<file path="config.mk">
export PLATFORM = ihp-sg13g2
export DESIGN_NAME = uart_tx_sched
export DESIGN_NICKNAME = d
export VERILOG_FILES = /design/src/rtl/uart_pkg.sv /design/src/rtl/uart_rr_arb.sv /design/src/rtl/uart_tx_sched.sv
export SDC_FILE = /design/constraint.sdc
export NUM_CORES = 1
export LEC_CHECK = 0
export BUFFER_PORTS_ARGS = -buffer_cell sg13g2_buf_2
export CORE_MARGIN = 24
export CORE_UTILIZATION = 40
export CTS_CLUSTER_SIZE = 8
export DETAILED_ROUTE_END_ITERATION = 10
export HOLD_SLACK_MARGIN = 0.15
export SETUP_SLACK_MARGIN = 0.3
export SLEW_MARGIN = 20
export SYNTH_ARGS = -nofsm -noshare
export SYNTH_HDL_FRONTEND = slang
export SYNTH_SLANG_ARGS = --single-unit
</file>
<file path="constraint.sdc">
create_clock -name clk -period 2.6 [get_ports clk]
set_clock_uncertainty 0.2 [all_clocks]
set_input_delay 0.26 -clock clk [delete_from_list [all_inputs] [get_ports clk]]
set_output_delay 0.26 -clock clk [all_outputs]
set_load 0.1 [all_outputs]
</file>
<file path="src/rtl/uart_pkg.sv">
// Shared UART constants, scheduler state type and the default baud divider helper.
// Usable by both the 8N1 transmitter and its front-end scheduler.
package uart_pkg;

    localparam int FRAME_BITS = 10;
    localparam int SYNC_LAT   = 3;

    typedef enum logic {
        IDLE = 1'b0,
        SEND = 1'b1
    } sched_state_e;

    // Rounded-to-nearest clock cycles per bit.
    function automatic logic [31:0] p_div(input longint clk_freq, input longint baud);
        return 32'((clk_freq + baud / 2) / baud);
    endfunction

endpackage

</file>
<file path="src/rtl/uart_rr_arb.sv">
// N-way request picker: round-robin by default, fixed lowest-index priority when
// UART_SCHED_FIXED_PRIO_EN is defined. Outputs a one-hot grant plus its index.
module uart_rr_arb #(
    parameter int N_REQ = 3,
    parameter int IW    = (N_REQ > 1) ? $clog2(N_REQ) : 1
) (
    input  logic             clk,
    input  logic             reset_n,
    input  logic [N_REQ-1:0] req,
    input  logic             advance,
    output logic [N_REQ-1:0] gnt,
    output logic [IW-1:0]    gnt_idx,
    output logic             gnt_any
);

`ifdef UART_SCHED_FIXED_PRIO_EN
    logic unused_fixed;
    assign unused_fixed = ^{clk, reset_n, advance};

    always_comb begin
        gnt_idx = '0;
        gnt_any = 1'b0;
        for (int i = 0; i < N_REQ; i++) begin
            if (req[i] && !gnt_any) begin
                gnt_idx = IW'(i);
                gnt_any = 1'b1;
            end
        end
    end
`else
    logic [IW-1:0] ptr_q;
    logic [IW-1:0] ptr_d;

    // Search starts at the requester after the last grant and wraps around.
    always_comb begin
        int j;
        gnt_idx = '0;
        gnt_any = 1'b0;
        for (int k = 0; k < N_REQ; k++) begin
            j = int'(ptr_q) + k;
            if (j >= N_REQ) begin
                j = j - N_REQ;
            end
            if (req[j] && !gnt_any) begin
                gnt_idx = IW'(j);
                gnt_any = 1'b1;
            end
        end
    end

    always_comb begin
        ptr_d = ptr_q;
        if (advance) begin
            ptr_d = (int'(gnt_idx) == N_REQ - 1) ? '0 : gnt_idx + IW'(1);
        end
    end

    always_ff @(posedge clk or negedge reset_n) begin
        if (!reset_n) begin
            ptr_q <= '0;
        end else begin
            ptr_q <= ptr_d;
        end
    end
`endif

    always_comb begin
        gnt = '0;
        for (int i = 0; i < N_REQ; i++) begin
            if (gnt_any && (int'(gnt_idx) == i)) begin
                gnt[i] = 1'b1;
            end
        end
    end

endmodule

</file>
<file path="src/rtl/uart_tx_sched.sv">
// Multi-requester scheduler in front of the edge-started 8N1 UART transmitter; times
// each frame slot internally. Define UART_SCHED_FIXED_PRIO_EN for fixed priority.
module uart_tx_sched
    import uart_pkg::*;
#(
    parameter int N_REQ      = 3,
    parameter int CLK_FREQ   = 50_000_000,
    parameter int BAUD       = 115200,
    parameter int GAP_BITS   = 1,
    parameter int START_HOLD = 4,
    parameter int IW         = (N_REQ > 1) ? $clog2(N_REQ) : 1
) (
    input  logic               clk,
    input  logic               reset_n,
    input  logic [N_REQ-1:0]   req_valid,
    input  logic [8*N_REQ-1:0] req_data,
    output logic [N_REQ-1:0]   req_ready,
    input  logic [31:0]        baud_div_i,
    output logic               tx_start,
    output logic [7:0]         tx_data,
    output logic [31:0]        tx_baud_div,
    output logic               busy,
    output logic [IW-1:0]      grant_id
);

    localparam logic [31:0] P_DIV      = p_div(longint'(CLK_FREQ), longint'(BAUD));
    localparam logic [39:0] START_LAST = 40'(START_HOLD - 1);
    localparam logic [39:0] BIT_SLOTS  = 40'(FRAME_BITS + GAP_BITS);

    sched_state_e       state_q, state_d;
    logic [39:0]        cnt_q, cnt_d;
    logic [39:0]        last_q, last_d;
    logic               tx_start_q, tx_start_d;
    logic [7:0]         tx_data_q, tx_data_d;
    logic [31:0]        tx_baud_div_q, tx_baud_div_d;
    logic               busy_q, busy_d;
    logic [IW-1:0]      grant_id_q, grant_id_d;
    logic [N_REQ-1:0]   req_ready_q, req_ready_d;

    logic [N_REQ-1:0]   gnt;
    logic [IW-1:0]      gnt_idx;
    logic               gnt_any;
    logic               advance;
    logic [31:0]        div_eff;
    logic [39:0]        frame_cyc;

    assign div_eff   = (baud_div_i != 32'd0) ? baud_div_i : P_DIV;
    assign frame_cyc = 40'(SYNC_LAT) + BIT_SLOTS * {8'd0, div_eff};

    uart_rr_arb #(
        .N_REQ (N_REQ),
        .IW    (IW)
    ) u_arb (
        .clk     (clk),
        .reset_n (reset_n),
        .req     (req_valid),
        .advance (advance),
        .gnt     (gnt),
        .gnt_idx (gnt_idx),
        .gnt_any (gnt_any)
    );

    always_comb begin
        state_d       = state_q;
        cnt_d         = cnt_q;
        last_d        = last_q;
        tx_start_d    = tx_start_q;
        tx_data_d     = tx_data_q;
        tx_baud_div_d = tx_baud_div_q;
        busy_d        = busy_q;
        grant_id_d    = grant_id_q;
        req_ready_d   = '0;
        advance       = 1'b0;

        case (state_q)
            IDLE: begin
                if (gnt_any) begin
                    advance       = 1'b1;
                    req_ready_d   = gnt;
                    tx_start_d    = 1'b1;
                    busy_d        = 1'b1;
                    grant_id_d    = gnt_idx;
                    tx_baud_div_d = div_eff;
                    last_d        = frame_cyc - 40'd1;
                    cnt_d         = '0;
                    state_d       = SEND;
                    for (int i = 0; i < N_REQ; i++) begin
                        if (gnt[i]) begin
                            tx_data_d = req_data[8*i +: 8];
                        end
                    end
                end
            end
            SEND: begin
                // Slot length is frozen at grant, so divider changes wait for the next frame.
                cnt_d      = cnt_q + 40'd1;
                tx_start_d = (cnt_q < START_LAST);
                if (cnt_q == last_q) begin
                    cnt_d      = '0;
                    tx_start_d = 1'b0;
                    busy_d     = 1'b0;
                    state_d    = IDLE;
                end
            end
            default: begin
                state_d = IDLE;
            end
        endcase
    end

    always_ff @(posedge clk or negedge reset_n) begin
        if (!reset_n) begin
            state_q       <= IDLE;
            cnt_q         <= '0;
            last_q        <= '0;
            tx_start_q    <= 1'b0;
            tx_data_q     <= '0;
            tx_baud_div_q <= P_DIV;
            busy_q        <= 1'b0;
            grant_id_q    <= '0;
            req_ready_q   <= '0;
        end else begin
            state_q       <= state_d;
            cnt_q         <= cnt_d;
            last_q        <= last_d;
            tx_start_q    <= tx_start_d;
            tx_data_q     <= tx_data_d;
            tx_baud_div_q <= tx_baud_div_d;
            busy_q        <= busy_d;
            grant_id_q    <= grant_id_d;
            req_ready_q   <= req_ready_d;
        end
    end

    assign tx_start    = tx_start_q;
    assign tx_data     = tx_data_q;
    assign tx_baud_div = tx_baud_div_q;
    assign busy        = busy_q;
    assign grant_id    = grant_id_q;
    assign req_ready   = req_ready_q;

endmodule

</file>
<file path="ihp-sg13g2_excerpts/config.mk">
# Some lines of ihp-sg13g2/config.mk
# The design's config.mk overrides what is set with ?=.
export DONT_USE_CELLS += \
sg13g2_lgcp_1 \
sg13g2_sighold \
sg13g2_slgcp_1 \
sg13g2_dfrbp_2
export IO_PLACER_V ?= Metal2
export IO_PLACER_H ?= Metal3
export MIN_ROUTING_LAYER    ?= Metal2
export MAX_ROUTING_LAYER    ?= Metal5
</file>
<file path="ihp-sg13g2_excerpts/tech.lef">
# Some lines of ihp-sg13g2/lef/sg13g2_tech.lef
LAYER Metal2
  TYPE ROUTING ;
  DIRECTION VERTICAL ;
  PITCH 0.48 ;
  WIDTH 0.20 ;
END Metal2
LAYER Metal3
  TYPE ROUTING ;
  DIRECTION HORIZONTAL ;
  PITCH 0.42 ;
  WIDTH 0.20 ;
END Metal3
LAYER Metal4
  TYPE ROUTING ;
  DIRECTION VERTICAL ;
  PITCH 0.48 ;
  WIDTH 0.20 ;
END Metal4
LAYER Metal5
  TYPE ROUTING ;
  DIRECTION HORIZONTAL ;
  PITCH 0.42 ;
  WIDTH 0.20 ;
END Metal5
# Some lines of ihp-sg13g2/lef/sg13g2_stdcell.lef
SITE CoreSite
  CLASS CORE ;
  SIZE 0.48 BY 3.78 ;
END CoreSite
</file>
<file path="ihp-sg13g2_excerpts/setRC.tcl">
# Some lines of ihp-sg13g2/setRC.tcl
# Resistance in kohm and capacitance in pF, per um of wire. Final timing uses extracted values instead.
set_layer_rc -layer Metal2 -resistance 2.53519E-03 -capacitance 1.69121E-04
set_layer_rc -layer Metal3 -resistance 1.54329E-03 -capacitance 1.82832E-04
set_layer_rc -layer Metal4 -resistance 6.31424E-04 -capacitance 1.66454E-04
set_layer_rc -layer Metal5 -resistance 6.84051E-04 -capacitance 8.57431E-05
set_wire_rc -signal -resistance 2.07259E-03 -capacitance 1.73072E-04
set_wire_rc -clock -resistance 2.48603E-03 -capacitance 1.44812E-04
</file>
<file path="ihp-sg13g2_excerpts/cells.lib">
/* Parts of the Liberty data used for synthesis and timing (excerpt, values as in the source). It
   holds, for a selection of cell families, the type with the most instances after synthesis of the
   first run. Some cells of the worst setup path after layout of the first run are included. Some of
   that path's arcs have their delay table, in full. Of an arc's conditions, only those that set its
   delay on the path are kept. Everything else is left out. */
/* ihp-sg13g2/lib/sg13g2_stdcell_typ_1p20V_25C.lib */
library (sg13g2_stdcell_typ_1p20V_25C) {
  delay_model : table_lookup;
  capacitive_load_unit (1,pf);
  leakage_power_unit : "1pW";
  time_unit : "1ns";
  voltage_unit : "1V";
  nom_temperature : 25;
  nom_voltage : 1.2;
  operating_conditions (sg13g2_stdcell_typ_1p20V_25C) {
    process : 1;
    temperature : 25;
    voltage : 1.2;
  }
  lu_table_template (TIMING_DELAY_7x7ds1) {
    variable_1 : input_net_transition;
    variable_2 : total_output_net_capacitance;
  }
  cell (sg13g2_a22oi_1) {
    area : 10.8486;
    pin (Y) {
      direction : "output";
      function : "!((A1*A2)+(B1*B2))";
      max_capacitance : 0.3;
      timing () {
        related_pin : "A2";
        timing_sense : negative_unate;
        timing_type : combinational;
        when : "(A1 * B1)";
        cell_fall (TIMING_DELAY_7x7ds1) {
          index_1 ("0.0186, 0.0966, 0.174, 0.3294, 0.6408, 1.263, 2.5074");
          index_2 ("0.001, 0.0234, 0.039, 0.0648, 0.108, 0.18, 0.3");
          values ( \
            "0.0483823, 0.143352, 0.207556, 0.313234, 0.489833, 0.783476, 1.27286", \
            "0.0785711, 0.180684, 0.24529, 0.35105, 0.527692, 0.821877, 1.31111", \
            "0.0991092, 0.213344, 0.280313, 0.387183, 0.563914, 0.857796, 1.34772", \
            "0.128457, 0.267354, 0.341973, 0.455268, 0.635353, 0.929886, 1.41931", \
            "0.169431, 0.35269, 0.443231, 0.572798, 0.768603, 1.07312, 1.56514", \
            "0.22376, 0.479604, 0.596449, 0.759849, 0.99071, 1.33081, 1.84813", \
            "0.296955, 0.653392, 0.818748, 1.03711, 1.3335, 1.7479, 2.33821" \
          );
        }
      }
    }
    pin (A1) {
      direction : "input";
      capacitance : 0.00310361;
    }
    pin (A2) {
      direction : "input";
      capacitance : 0.00309569;
    }
    pin (B1) {
      direction : "input";
      capacitance : 0.00303787;
    }
    pin (B2) {
      direction : "input";
      capacitance : 0.00301539;
    }
  }
  cell (sg13g2_buf_4) {
    area : 14.5152;
    pin (X) {
      direction : "output";
      function : "A";
      max_capacitance : 1.2;
      timing () {
        related_pin : "A";
        timing_sense : positive_unate;
        timing_type : combinational;
        cell_rise (TIMING_DELAY_7x7ds1) {
          index_1 ("0.0186, 0.0966, 0.174, 0.3294, 0.6408, 1.263, 2.5074");
          index_2 ("0.001, 0.0936, 0.156, 0.2592, 0.432, 0.72, 1.2");
          values ( \
            "0.0708627, 0.146472, 0.190494, 0.262318, 0.382614, 0.582578, 0.915767", \
            "0.112562, 0.189354, 0.233147, 0.305124, 0.425221, 0.625319, 0.958699", \
            "0.142069, 0.221334, 0.264958, 0.336668, 0.456993, 0.657009, 0.989728", \
            "0.186016, 0.270647, 0.313167, 0.384914, 0.504516, 0.704125, 1.03711", \
            "0.250398, 0.343617, 0.387176, 0.458528, 0.576566, 0.774763, 1.10751", \
            "0.343592, 0.452729, 0.497676, 0.567669, 0.685707, 0.882699, 1.21466", \
            "0.476174, 0.609273, 0.659483, 0.731131, 0.84833, 1.04444, 1.3752" \
          );
        }
      }
    }
    pin (A) {
      direction : "input";
      capacitance : 0.00370215;
    }
  }
  cell (sg13g2_dfrbpq_1) {
    area : 48.9888;
    cell_leakage_power : 510.516;
    pin (Q) {
      direction : "output";
      function : "IQ";
      max_capacitance : 0.3;
    }
    pin (CLK) {
      direction : "input";
      capacitance : 0.00276968;
    }
    pin (D) {
      direction : "input";
      capacitance : 0.00141962;
    }
    pin (RESET_B) {
      direction : "input";
      capacitance : 0.00508666;
    }
    ff (IQ,IQN) {
      clear : "RESET_B'";
      clocked_on : "CLK";
      next_state : "D";
    }
  }
  cell (sg13g2_nand2_1) {
    area : 7.2576;
    cell_leakage_power : 81.2456;
    pin (Y) {
      direction : "output";
      function : "!(A*B)";
      max_capacitance : 0.3;
    }
    pin (A) {
      direction : "input";
      capacitance : 0.00288593;
    }
    pin (B) {
      direction : "input";
      capacitance : 0.00297812;
    }
  }
  cell (sg13g2_nor2_1) {
    area : 7.2576;
    cell_leakage_power : 82.9235;
    pin (Y) {
      direction : "output";
      function : "!(A+B)";
      max_capacitance : 0.3;
    }
    pin (A) {
      direction : "input";
      capacitance : 0.00304068;
    }
    pin (B) {
      direction : "input";
      capacitance : 0.00291906;
    }
  }
  cell (sg13g2_o21ai_1) {
    area : 9.072;
    cell_leakage_power : 126.64;
    pin (Y) {
      direction : "output";
      function : "!((A1+A2)*B1)";
      max_capacitance : 0.3;
    }
    pin (A1) {
      direction : "input";
      capacitance : 0.00337155;
    }
    pin (A2) {
      direction : "input";
      capacitance : 0.0033406;
    }
    pin (B1) {
      direction : "input";
      capacitance : 0.00320963;
    }
  }
  cell (sg13g2_or2_1) {
    area : 9.072;
    pin (X) {
      direction : "output";
      function : "(A+B)";
      max_capacitance : 0.3;
      timing () {
        related_pin : "B";
        timing_sense : positive_unate;
        timing_type : combinational;
        cell_rise (TIMING_DELAY_7x7ds1) {
          index_1 ("0.0186, 0.0966, 0.174, 0.3294, 0.6408, 1.263, 2.5074");
          index_2 ("0.001, 0.0234, 0.039, 0.0648, 0.108, 0.18, 0.3");
          values ( \
            "0.0521907, 0.117816, 0.161141, 0.232647, 0.352077, 0.551049, 0.882594", \
            "0.0863646, 0.152687, 0.196159, 0.267878, 0.387377, 0.586647, 0.917926", \
            "0.107793, 0.174958, 0.218268, 0.289655, 0.40913, 0.608383, 0.940146", \
            "0.137422, 0.208057, 0.251153, 0.322367, 0.44155, 0.640166, 0.97187", \
            "0.17784, 0.256269, 0.299015, 0.369789, 0.488455, 0.687615, 1.01918", \
            "0.228646, 0.320902, 0.363674, 0.434384, 0.553135, 0.751489, 1.08225", \
            "0.29044, 0.405485, 0.452266, 0.524548, 0.644337, 0.84397, 1.17449" \
          );
        }
      }
    }
    pin (A) {
      direction : "input";
      capacitance : 0.00246875;
    }
    pin (B) {
      direction : "input";
      capacitance : 0.00229712;
    }
  }
  cell (sg13g2_xnor2_1) {
    area : 14.5152;
    cell_leakage_power : 194.767;
    pin (Y) {
      direction : "output";
      function : "!(A^B)";
      max_capacitance : 0.3;
    }
    pin (A) {
      direction : "input";
      capacitance : 0.00562179;
    }
    pin (B) {
      direction : "input";
      capacitance : 0.00508831;
    }
  }
}
</file>
# Cells and area after synthesis of the first run, for the excerpt's cell types
# synth_cells_by_type
cell	count	area_um2
o21ai_1	192	1741.8
nand2_1	186	1349.9
nor2_1	129	936.2
dfrbpq_1	124	6074.6
xnor2_1	120	1741.8
a22oi_1	35	379.7
buf_4	26	377.4
or2_1	19	172.4
types not in the excerpt (27)	801	8407.9
total	1632	21181.8

# Cell delays on the worst setup path of the routed design of the first run
# Extracted parasitics: loads include the wires, and delays are computed at the effective capacitance, not at the whole load.
# layout_launch
path_type	input port to flip-flop
input_arrival_ns	0.2600
# layout_path_arcs
cell	arc	edges	input_wire_delay_ns	in_slew_ns	output_load_pF	cell_delay_ns	out_arrival_ns
buf_2	A -> X	fall -> fall	0.0001	0.0002	0.0217	0.0800	0.3401
nor3_1	B -> Y	fall -> rise	0.0002	0.0446	0.0086	0.1476	0.4880
dlygate4sd3_1	A -> X	rise -> rise	0.0000	0.1429	0.0040	0.4142	0.9022
or2_1	B -> X	rise -> rise	0.0000	0.0382	0.0380	0.1665	1.0688
buf_4	A -> X	rise -> rise	0.0003	0.1599	0.0460	0.1743	1.2434
buf_2	A -> X	rise -> rise	0.0014	0.0647	0.0420	0.1409	1.3857
a22oi_1	A2 -> Y	rise -> fall	0.0009	0.0947	0.0047	0.0946	1.4813
dlygate4sd3_1	A -> X	fall -> fall	0.0000	0.0703	0.0069	0.4082	1.8895
nand2_1	A -> Y	fall -> rise	0.0001	0.0477	0.0028	0.0364	1.9260
dlygate4sd3_1	A -> X	rise -> rise	0.0000	0.0334	0.0033	0.3609	2.2870
# layout_path_end
arrival_time_ns	2.2870
required_time_ns	2.6506
slack_ns	0.3636

==> reports/metrics.csv, run 1 <==
stage;metric;value;unit
run_status;status;complete, but fails checks;
run_status;failing checks;fanout limit;
min_path;WHS Path Cells;2;
drt;First-pass DRT Iterations;5;
grt;largest net degree at the start of global routing;17;
sta;Slew @ Worst Pin;0.563;ns
cells_and_area;FF+latch area;0.00607;mm²
worst_setup_path;crit-path max FO;8;
floorplan;top-level port count;108;
worst_setup_path;CP max stage cell;dlygate4sd3_1;
power_and_ir_drop;power share of the clock group;35.6;%
sta;final hold vios;0;
power_and_ir_drop;LEAKAGE;1790;nW
sta;Max Freq;447;MHz
floorplan;die height;278;µm
drt;post-route ant nets;0;
cells_and_area;Final #Nets;2050;
cells_and_area;Multi-input gate area;0.0129;mm²
synth;Yosys reg bits;124;
worst_setup_path;CP Capture Type;register;
min_path;hold crit path type;register to register;
min_path;min-delay src;tx_start$_DFFE_PN0P_;
floorplan;row count;60;
clocking;clk root buf;buf_8;
power_and_ir_drop;NetSw;1.85;mW
worst_setup_path;CP dominant cell by count;dlygate4sd3_1;
worst_setup_path;crit-path cells;buf_2 -> nor3_1 -> dlygate4sd3_1 -> or2_1 -> buf_4 -> buf_2 -> a22oi_1 -> dlygate4sd3_1 -> nand2_1 -> dlygate4sd3_1;
floorplan;die footprint;0.0774;mm²
clocking;CTS Buf Count;49;
synth;Syn Inst Count;1632;
drt;detailed-route vias per instance;6.16;
grt;total grt overflow;0;
sta;Max-slew headroom;77.6;%
worst_setup_path;Reg2Reg Depth;11;
sta;total negative slack;0;ns
synth;Post-Syn Nets;1693;
drt;1st-iter DRT viols;764;
worst_setup_path;Critical R2R Launch;cnt_q[0]$_DFFE_PN0P_;
power_and_ir_drop;Sequential Power Share;39.8;%
synth;distinct cell type count after synthesis;35;
clocking;Clk Latency, worst-skew pair;0.37;ns
min_path;Worst Hold End;tx_start$_DFFE_PN0P_;
worst_setup_path;crit path DAT;2.29;ns
clocking;CTS clk-pin slew, worst paths;0.02;ns
grt;vias in the first global route;12300;
worst_setup_path;Largest delay share family, worst path;buffers and inverters;
synth;Seq/Total Area, Yosys;28.7;%
placement;Port Buffers;107;
placement;pre-CTS WS;-0.119;ns
power_and_ir_drop;worst vdd ir;0.00765;V
worst_setup_path;CP required;2.65;ns
drt;WL/cell;24.9;µm
floorplan;core outline area;0.0521;mm²
sta;count of final max-slew check failures;0;
floorplan;tap cells;0;
cells_and_area;Area Overhead vs Synth;22.7;%
cells_and_area;share of post-route cells with drive strength above 1;12.4;%
synth;Yosys warning count;1;
sta;RSZ-0062 raised after global routing;yes;
sta;final period utilization;86.0;%
clocking;Clock Sinks;124;
placement;DP HPWL;38300;µm
clocking;clock buffer depth;3;
worst_setup_path;crit path kind;input port to register;
worst_setup_path;R2R Setup Slk;0.42;ns
cells_and_area;final-layout fill cell count;3145;
clocking;TritonCTS clock tree;done;
synth;Synth Cell Area;0.0212;mm²
power_and_ir_drop;Gate power share;24.7;%
worst_setup_path;RR Endpoint;cnt_q[39]$_DFFE_PN0P_;
grt;first-pass GRT wire length;78100;µm
power_and_ir_drop;pwr dens;282;mW/mm²
sta;Final setup viols;0;
drt;routed via count;12300;
grt;initial antenna violation count;0;
sta;PnR worst setup slack;0.364;ns
floorplan;die width;278;µm
drt;Post-route DRC;0;
worst_setup_path;worst stage delay on the critical path;0.41;ns
sta;max-fanout violation count;1;
placement;RD Place Congestion;0.514;
floorplan;Initial Util;40.6;%
flow_run;max_cap viols;0;
worst_setup_path;crit start category;input port;
power_and_ir_drop;switching share of power;25.1;%
power_and_ir_drop;internal power;5.49;mW
drt;overall routed net length;49600;µm
worst_setup_path;Worst Path Buf+Inv;6;
sta;post-route minimum period;2.24;ns
synth;Post-Syn Area per Cell;13.0;µm²
cells_and_area;Ant. Diodes;0;
clocking;number of H-tree levels;5;
grt;GR Util All Layers;8.24;%
registers in the layout, summed over array words and instances, names as in the netlist:
| register | flops |
|---|---|
| grant_id | 2 |
| tx_data | 8 |
| req_ready | 3 |
| cnt_q | 40 |
| busy | 1 |
| u_arb.ptr_q | 1 |
| tx_start | 1 |
| tx_baud_div | 31 |
| last_q | 36 |
| state_q | 1 |
cells by family (layout without fill, tap and decap cells):
| kind of cell | Yosys count | in the layout | synth area share [%] |
|---|---|---|---|
| and+or+nand+nor | 640 | 640 | 26.3 |
| DFF | 124 | 124 | 28.7 |
| muxes | 32 | 32 | 2.74 |
| AOI/OAI and AO/OA | 382 | 382 | 17.9 |
| buffers and inverters | 258 | 617 | 10.9 |
| xor gates and xnor gates | 196 | 196 | 13.4 |
what timing repair did:
| item | 4_1_cts | 5_1_grt |
|---|---|---|
| hold buffers | 108 | 1 |
| setup buffers | 0 | 21 |
| gates resized for setup | 1 | 41 |
| endpoints found under the setup margin | 3 | 50 |
| endpoints found under the hold margin | 84 | 1 |
| pin swaps | 0 | 34 |
synth_stat cells:
cell / n / area, µm²
o21ai_1: 192 / 1740
nand2_1: 186 / 1350
nor2_1: 129 / 936
dfrbpq_1: 124 / 6070
xnor2_1: 120 / 1740
buf_1: 112 / 813
a21oi_1: 97 / 880
xor2_1: 76 / 1100
nand3_1: 58 / 526
inv_1: 55 / 299
buf_2: 46 / 417
nor3_1: 45 / 408
and2_1: 36 / 327
a22oi_1: 35 / 380
nand2b_1: 35 / 318
mux2_1: 32 / 581
a221oi_1: 31 / 450
nor4_1: 27 / 294
a21o_1: 26 / 330
buf_4: 26 / 377
nor2b_1: 26 / 236
nand4_1: 23 / 250
or2_1: 19 / 172
and3_1: 15 / 191
buf_8: 14 / 330
or3_1: 13 / 165
nand3b_1: 12 / 152
and4_1: 5 / 72.6
inv_2: 4 / 29.0
nand2_2: 3 / 32.7
nor3_2: 3 / 49.0
nor4_2: 3 / 65.3
or4_1: 2 / 29.0
a21o_2: 1 / 14.5
buf_16: 1 / 45.4
power groups by stage:
| stage | Clock [mW] | Combinational [mW] | Sequential [mW] |
|---|---|---|---|
| after floorplan | 0 | 1.04 | 3.02 |
| after global placement | 0 | 1.48 | 2.94 |
| after detailed placement | 0 | 1.50 | 2.95 |
| after CTS | 2.63 | 1.77 | 2.92 |
| after global routing | 2.73 | 1.98 | 2.94 |
| final | 2.61 | 1.81 | 2.92 |
worst max path at each step:
stage | start | endpoint | slack [ns] | depth (start not counted)
after floorplan | baud_div_i[12] | last_q[32]$_DFFE_PN0P_ | 0.31 | 15
after global placement | baud_div_i[24] | last_q[28]$_DFFE_PN0P_ | -0.05 | 14
after detailed placement | baud_div_i[24] | last_q[32]$_DFFE_PN0P_ | -0.12 | 14
after CTS | baud_div_i[13] | last_q[32]$_DFFE_PN0P_ | 0.33 | 14
after global routing | baud_div_i[22] | last_q[32]$_DFFE_PN0P_ | 0.19 | 15
final | req_valid[1] | tx_data[4]$_DFFE_PN0P_ | 0.36 | 10
final cells by class:
type                    count  share of cell area, %
flip-flops and latches    124                   23.4
multi-input cells        1250                   49.7
clock buffers              49                   5.79
clock inverters             4                 0.0838
repair buffers            505                   19.8
inverters                  59                   1.26
layout by cell type (no fill, tap or decap), drive strengths merged, types with 58 or more instances in the layout:
cell and n:
buf 445, o21ai 192, nand2 189, nor2 129
dfrbpq 124, xnor2 120, dlygate4sd3 109, a21oi 97
xor2 76, inv 63, nand3 58
metrics by stage:
step	instances	utilization (%)	area, µm²	power [mW]	hold slack, ns
finish	1991	49.8	26000	7.34	0.147
global route	1991	49.8	26000	7.65	0.174
CTS	1969	49.1	25600	7.31	0.150
detailed placement	1808	42.8	22300	4.45	0.0790
global placement	1808	42.8	22300	4.43	0.0750
floorplan	1632	-	21200	4.06	0.0701
tightest hold or removal path, stage by stage (launching register included):
cell and delay (ns):
dfrbpq_1 0.18, a21oi_1 0.07, nand2b_1 0.04
metal layers:
metal	routed length, µm	share of wire (%)	track usage, %	vias to the layer above
Metal2	25700	52	19.9	5687
Metal5	30	0.060	0	-
Metal3	22600	46	13.6	264
Metal4	1290	2.6	0.0835	9
Metal1	-	-	-	6306
(Power assumes the default switching activity.)
==> run 2: changes to the inputs <==
REMOVE_ABC_BUFFERS = 1   (was not set)
==> run 2 against run 1 <==
The flow still finishes with violations (fanout limit). Worst hold slack got worse by 0.0076 ns. Largest cell class unchanged. Critical path type unchanged. Count of clock-buffer cells in the layout did not move. Critical path depth rose by 7. Combinational power rose by 6%. First-iteration DRC count fell by 6.2%. Cell area rose by 3.5%. Global-route usage rose by 0.37 points. Sequential power barely moved. Critical endpoint is now last_q[29]$_DFFE_PN0P_. Sequential share of layout area fell by 0.77 points.
==> reports/metrics.csv, run 2 (synthesized netlist as in run 1, its figures left out) <==
stage;metric;value;unit;change
run_status;failing checks;fanout limit;;unchanged
placement;dpl cell area;0.0230;mm²;was 0.0223 mm²
grt;first-pass GRT wire length;80700;µm;was 78100 µm
cells_and_area;Ant. Diodes;0;;unchanged
run_status;status;complete, but fails checks;;unchanged
cells_and_area;commonest non-fill, non-tap cell in the layout;buf_1;;unchanged
worst_setup_path;crit-path max FO;5;;was 8
worst_setup_path;CP Capture Type;register;;unchanged
worst_setup_path;Worst setup startpoint;baud_div_i[22];;was req_valid[1]
sta;RSZ-0062 raised after global routing;yes;;unchanged
grt;total grt overflow;0;;unchanged
min_path;hold crit path type;register to register;;unchanged
cells_and_area;final-layout fill cell count;3155;;was 3145
floorplan;die height;278;µm;unchanged
floorplan;tap cells;0;;unchanged
sta;Final setup viols;0;;unchanged
cells_and_area;Largest register FFs;40;;unchanged
sta;Max-slew headroom;78.2;%;was 77.6%
worst_setup_path;R2R Setup Slk;0.41;ns;was 0.42 ns
cells_and_area;Area Overhead vs Synth;27.0;%;was 22.7%
clocking;clk root buf;buf_8;;unchanged
sta;Slew @ Worst Pin;0.548;ns;was 0.563 ns
drt;1st-iter DRT viols;717;;was 764
placement;Port Buffers;107;;unchanged
clocking;Clock Sinks;124;;unchanged
floorplan;row count;60;;unchanged
min_path;min-delay src;cnt_q[0]$_DFFE_PN0P_;;was tx_start$_DFFE_PN0P_
min_path;WHS Path Cells;2;;unchanged
drt;post-route ant nets;0;;unchanged
power_and_ir_drop;worst vdd ir;0.00561;V;was 0.00765 V
clocking;CTS clk-pin slew, worst paths;0.03;ns;was 0.02 ns
floorplan;die width;278;µm;unchanged
drt;First-pass DRT Iterations;4;;was 5
sta;final period utilization;87.4;%;was 86.0%
cells_and_area;Largest Register;cnt_q;;unchanged
worst_setup_path;Reg2Reg Depth;7;;was 11
drt;WL/cell;24.5;µm;was 24.9 µm
drt;detailed-route vias per instance;6.09;;was 6.16
grt;initial antenna violation count;0;;unchanged
power_and_ir_drop;pwr dens;277;mW/mm²;was 282 mW/mm²
grt;largest net degree at the start of global routing;17;;unchanged
placement;DP HPWL;39600;µm;was 38300 µm
clocking;CTS Buf Count;49;;unchanged
grt;GR Util All Layers;8.61;%;was 8.24%
worst_setup_path;CP required;2.65;ns;about the same
clocking;TritonCTS clock tree;done;;unchanged
floorplan;core outline area;0.0521;mm²;unchanged
floorplan;top-level port count;108;;unchanged
drt;routed via count;12800;;was 12300
sta;count of final max-slew check failures;0;;unchanged
floorplan;Initial Util;40.6;%;unchanged
worst_setup_path;crit path DAT;2.32;ns;was 2.29 ns
min_path;Worst Hold End;cnt_q[1]$_DFFE_PN0P_;;was tx_start$_DFFE_PN0P_
sta;Max Freq;440;MHz;was 447 MHz
sta;post-route minimum period;2.27;ns;was 2.24 ns
cells_and_area;most frequent cells in the layout;346 x buf_1, 192 x o21ai_1, 184 x nand2_1;;was 228 x buf_1, 192 x o21ai_1, 186 x nand2_1
clocking;Clk Latency, worst-skew pair;0.37;ns;about the same
placement;RD Place Congestion;0.516;;was 0.514
worst_setup_path;crit start category;input port;;unchanged
sta;max-fanout violation count;1;;unchanged
grt;vias in the first global route;12700;;was 12300
flow_run;max_cap viols;0;;unchanged
sta;total negative slack;0;ns;unchanged
cells_and_area;Final #Nets;2167;;was 2050
worst_setup_path;crit path kind;input port to register;;unchanged
clocking;clock buffer depth;3;;unchanged
sta;final hold vios;0;;unchanged
cells_and_area;design area;0.0269;mm²;was 0.0260 mm²
power_and_ir_drop;LEAKAGE;1740;nW;was 1790 nW
drt;overall routed net length;51600;µm;was 49600 µm
drt;Post-route DRC;0;;unchanged
floorplan;die footprint;0.0774;mm²;unchanged
cells_and_area;share of post-route cells with drive strength above 1;12.1;%;was 12.4%
worst_setup_path;RR Endpoint;tx_data[1]$_DFFE_PN0P_;;was cnt_q[39]$_DFFE_PN0P_
clocking;number of H-tree levels;5;;unchanged
worst_setup_path;Critical R2R Launch;state_q$_DFF_PN0_;;was cnt_q[0]$_DFFE_PN0P_
[run 2: cell types whose count changed in the layout (fill, tap and decap cells not counted), moves of 3 or more]
cell,previous run,this run
buf_1,228,346
nor4_1,21,17
dfrbpq_2,0,3
nor3_2,6,11
nor3_1,42,37
dlygate4sd3_1,109,113
dfrbpq_1,124,121
buf_4,9,6
nor4_2,9,13
[run 2: worst max-delay path by stage]
stage / endpoint / cells past startpoint
2_1_floorplan: cnt_q[27]$_DFFE_PN0P_ / 8
4_1_cts: last_q[34]$_DFFE_PN0P_ / 15
6_report: last_q[29]$_DFFE_PN0P_ / 17
5_1_grt: last_q[29]$_DFFE_PN0P_ / 17
3_5_place_dp: last_q[34]$_DFFE_PN0P_ / 15
3_3_place_gp: last_q[34]$_DFFE_PN0P_ / 15
[run 2: worst max-delay path, cell delays in order]
cell      delay, ns
buf_2          0.09
nor4_2         0.15
buf_2          0.12
nand4_1        0.17
nor3_2         0.21
buf_1          0.12
o21ai_1        0.11
buf_1          0.12
nor2_2         0.06
a21o_1         0.10
a21o_1         0.15
a221oi_1       0.15
buf_1          0.12
nor4_2         0.16
buf_1          0.12
o21ai_1        0.08
nand3_1        0.05
[run 2: cell type report]
type / count / area, µm² / share of cell area [%]
Multi-Input combinational cell: 1250 / 13000 / 48.3
Inverter: 59 / 328 / 1.22
Timing Repair Buffer: 622 / 5970 / 22.2
Clock inverter: 4 / 21.8 / 0.0809
Clock buffer: 49 / 1500 / 5.59
Sequential cell: 124 / 6080 / 22.6
[run 2: power breakdown]
group / total (mW) / internal (mW) / switching (mW)
Combinational: 1.91 / 0.906 / 1.00
Clock: 2.63 / 1.83 / 0.801
Sequential: 2.92 / 2.83 / 0.0947
Total: 7.46 / 5.56 / 1.90
[run 2: routing by layer]
layer / wire length, µm / vias to the layer above / part of all wire, % / global-route usage (%)
Metal4: 2350 / 2 / 4.6 / 0.250
Metal1: - / 6550 / - / -
Metal5: 3 / - / 0.0058 / 0
Metal2: 26500 / 5897 / 51 / 21.3
Metal3: 22800 / 389 / 44 / 13.7
[run 2: through the flow]
step | setup slack [ns] | util, % | cells | hold WS, ns | power (mW)
global placement | -0.0860 | 44.2 | 1912 | 0.0745 | 4.49
CTS | 0.300 | 50.7 | 2079 | 0.153 | 7.41
floorplan | 0.0376 | - | 1433 | 0.0701 | 3.90
global route | 0.232 | 51.6 | 2108 | 0.160 | 7.78
detailed placement | -0.121 | 44.2 | 1912 | 0.0779 | 4.52
finish | 0.329 | 51.6 | 2108 | 0.139 | 7.46
[run 2: repair_timing]
item	in CTS	in global routing
pin swaps	1	37
hold endpoints to repair	89	0
hold buffers	113	0
gates resized for setup	1	48
setup endpoints to repair	2	36
setup buffers	1	29
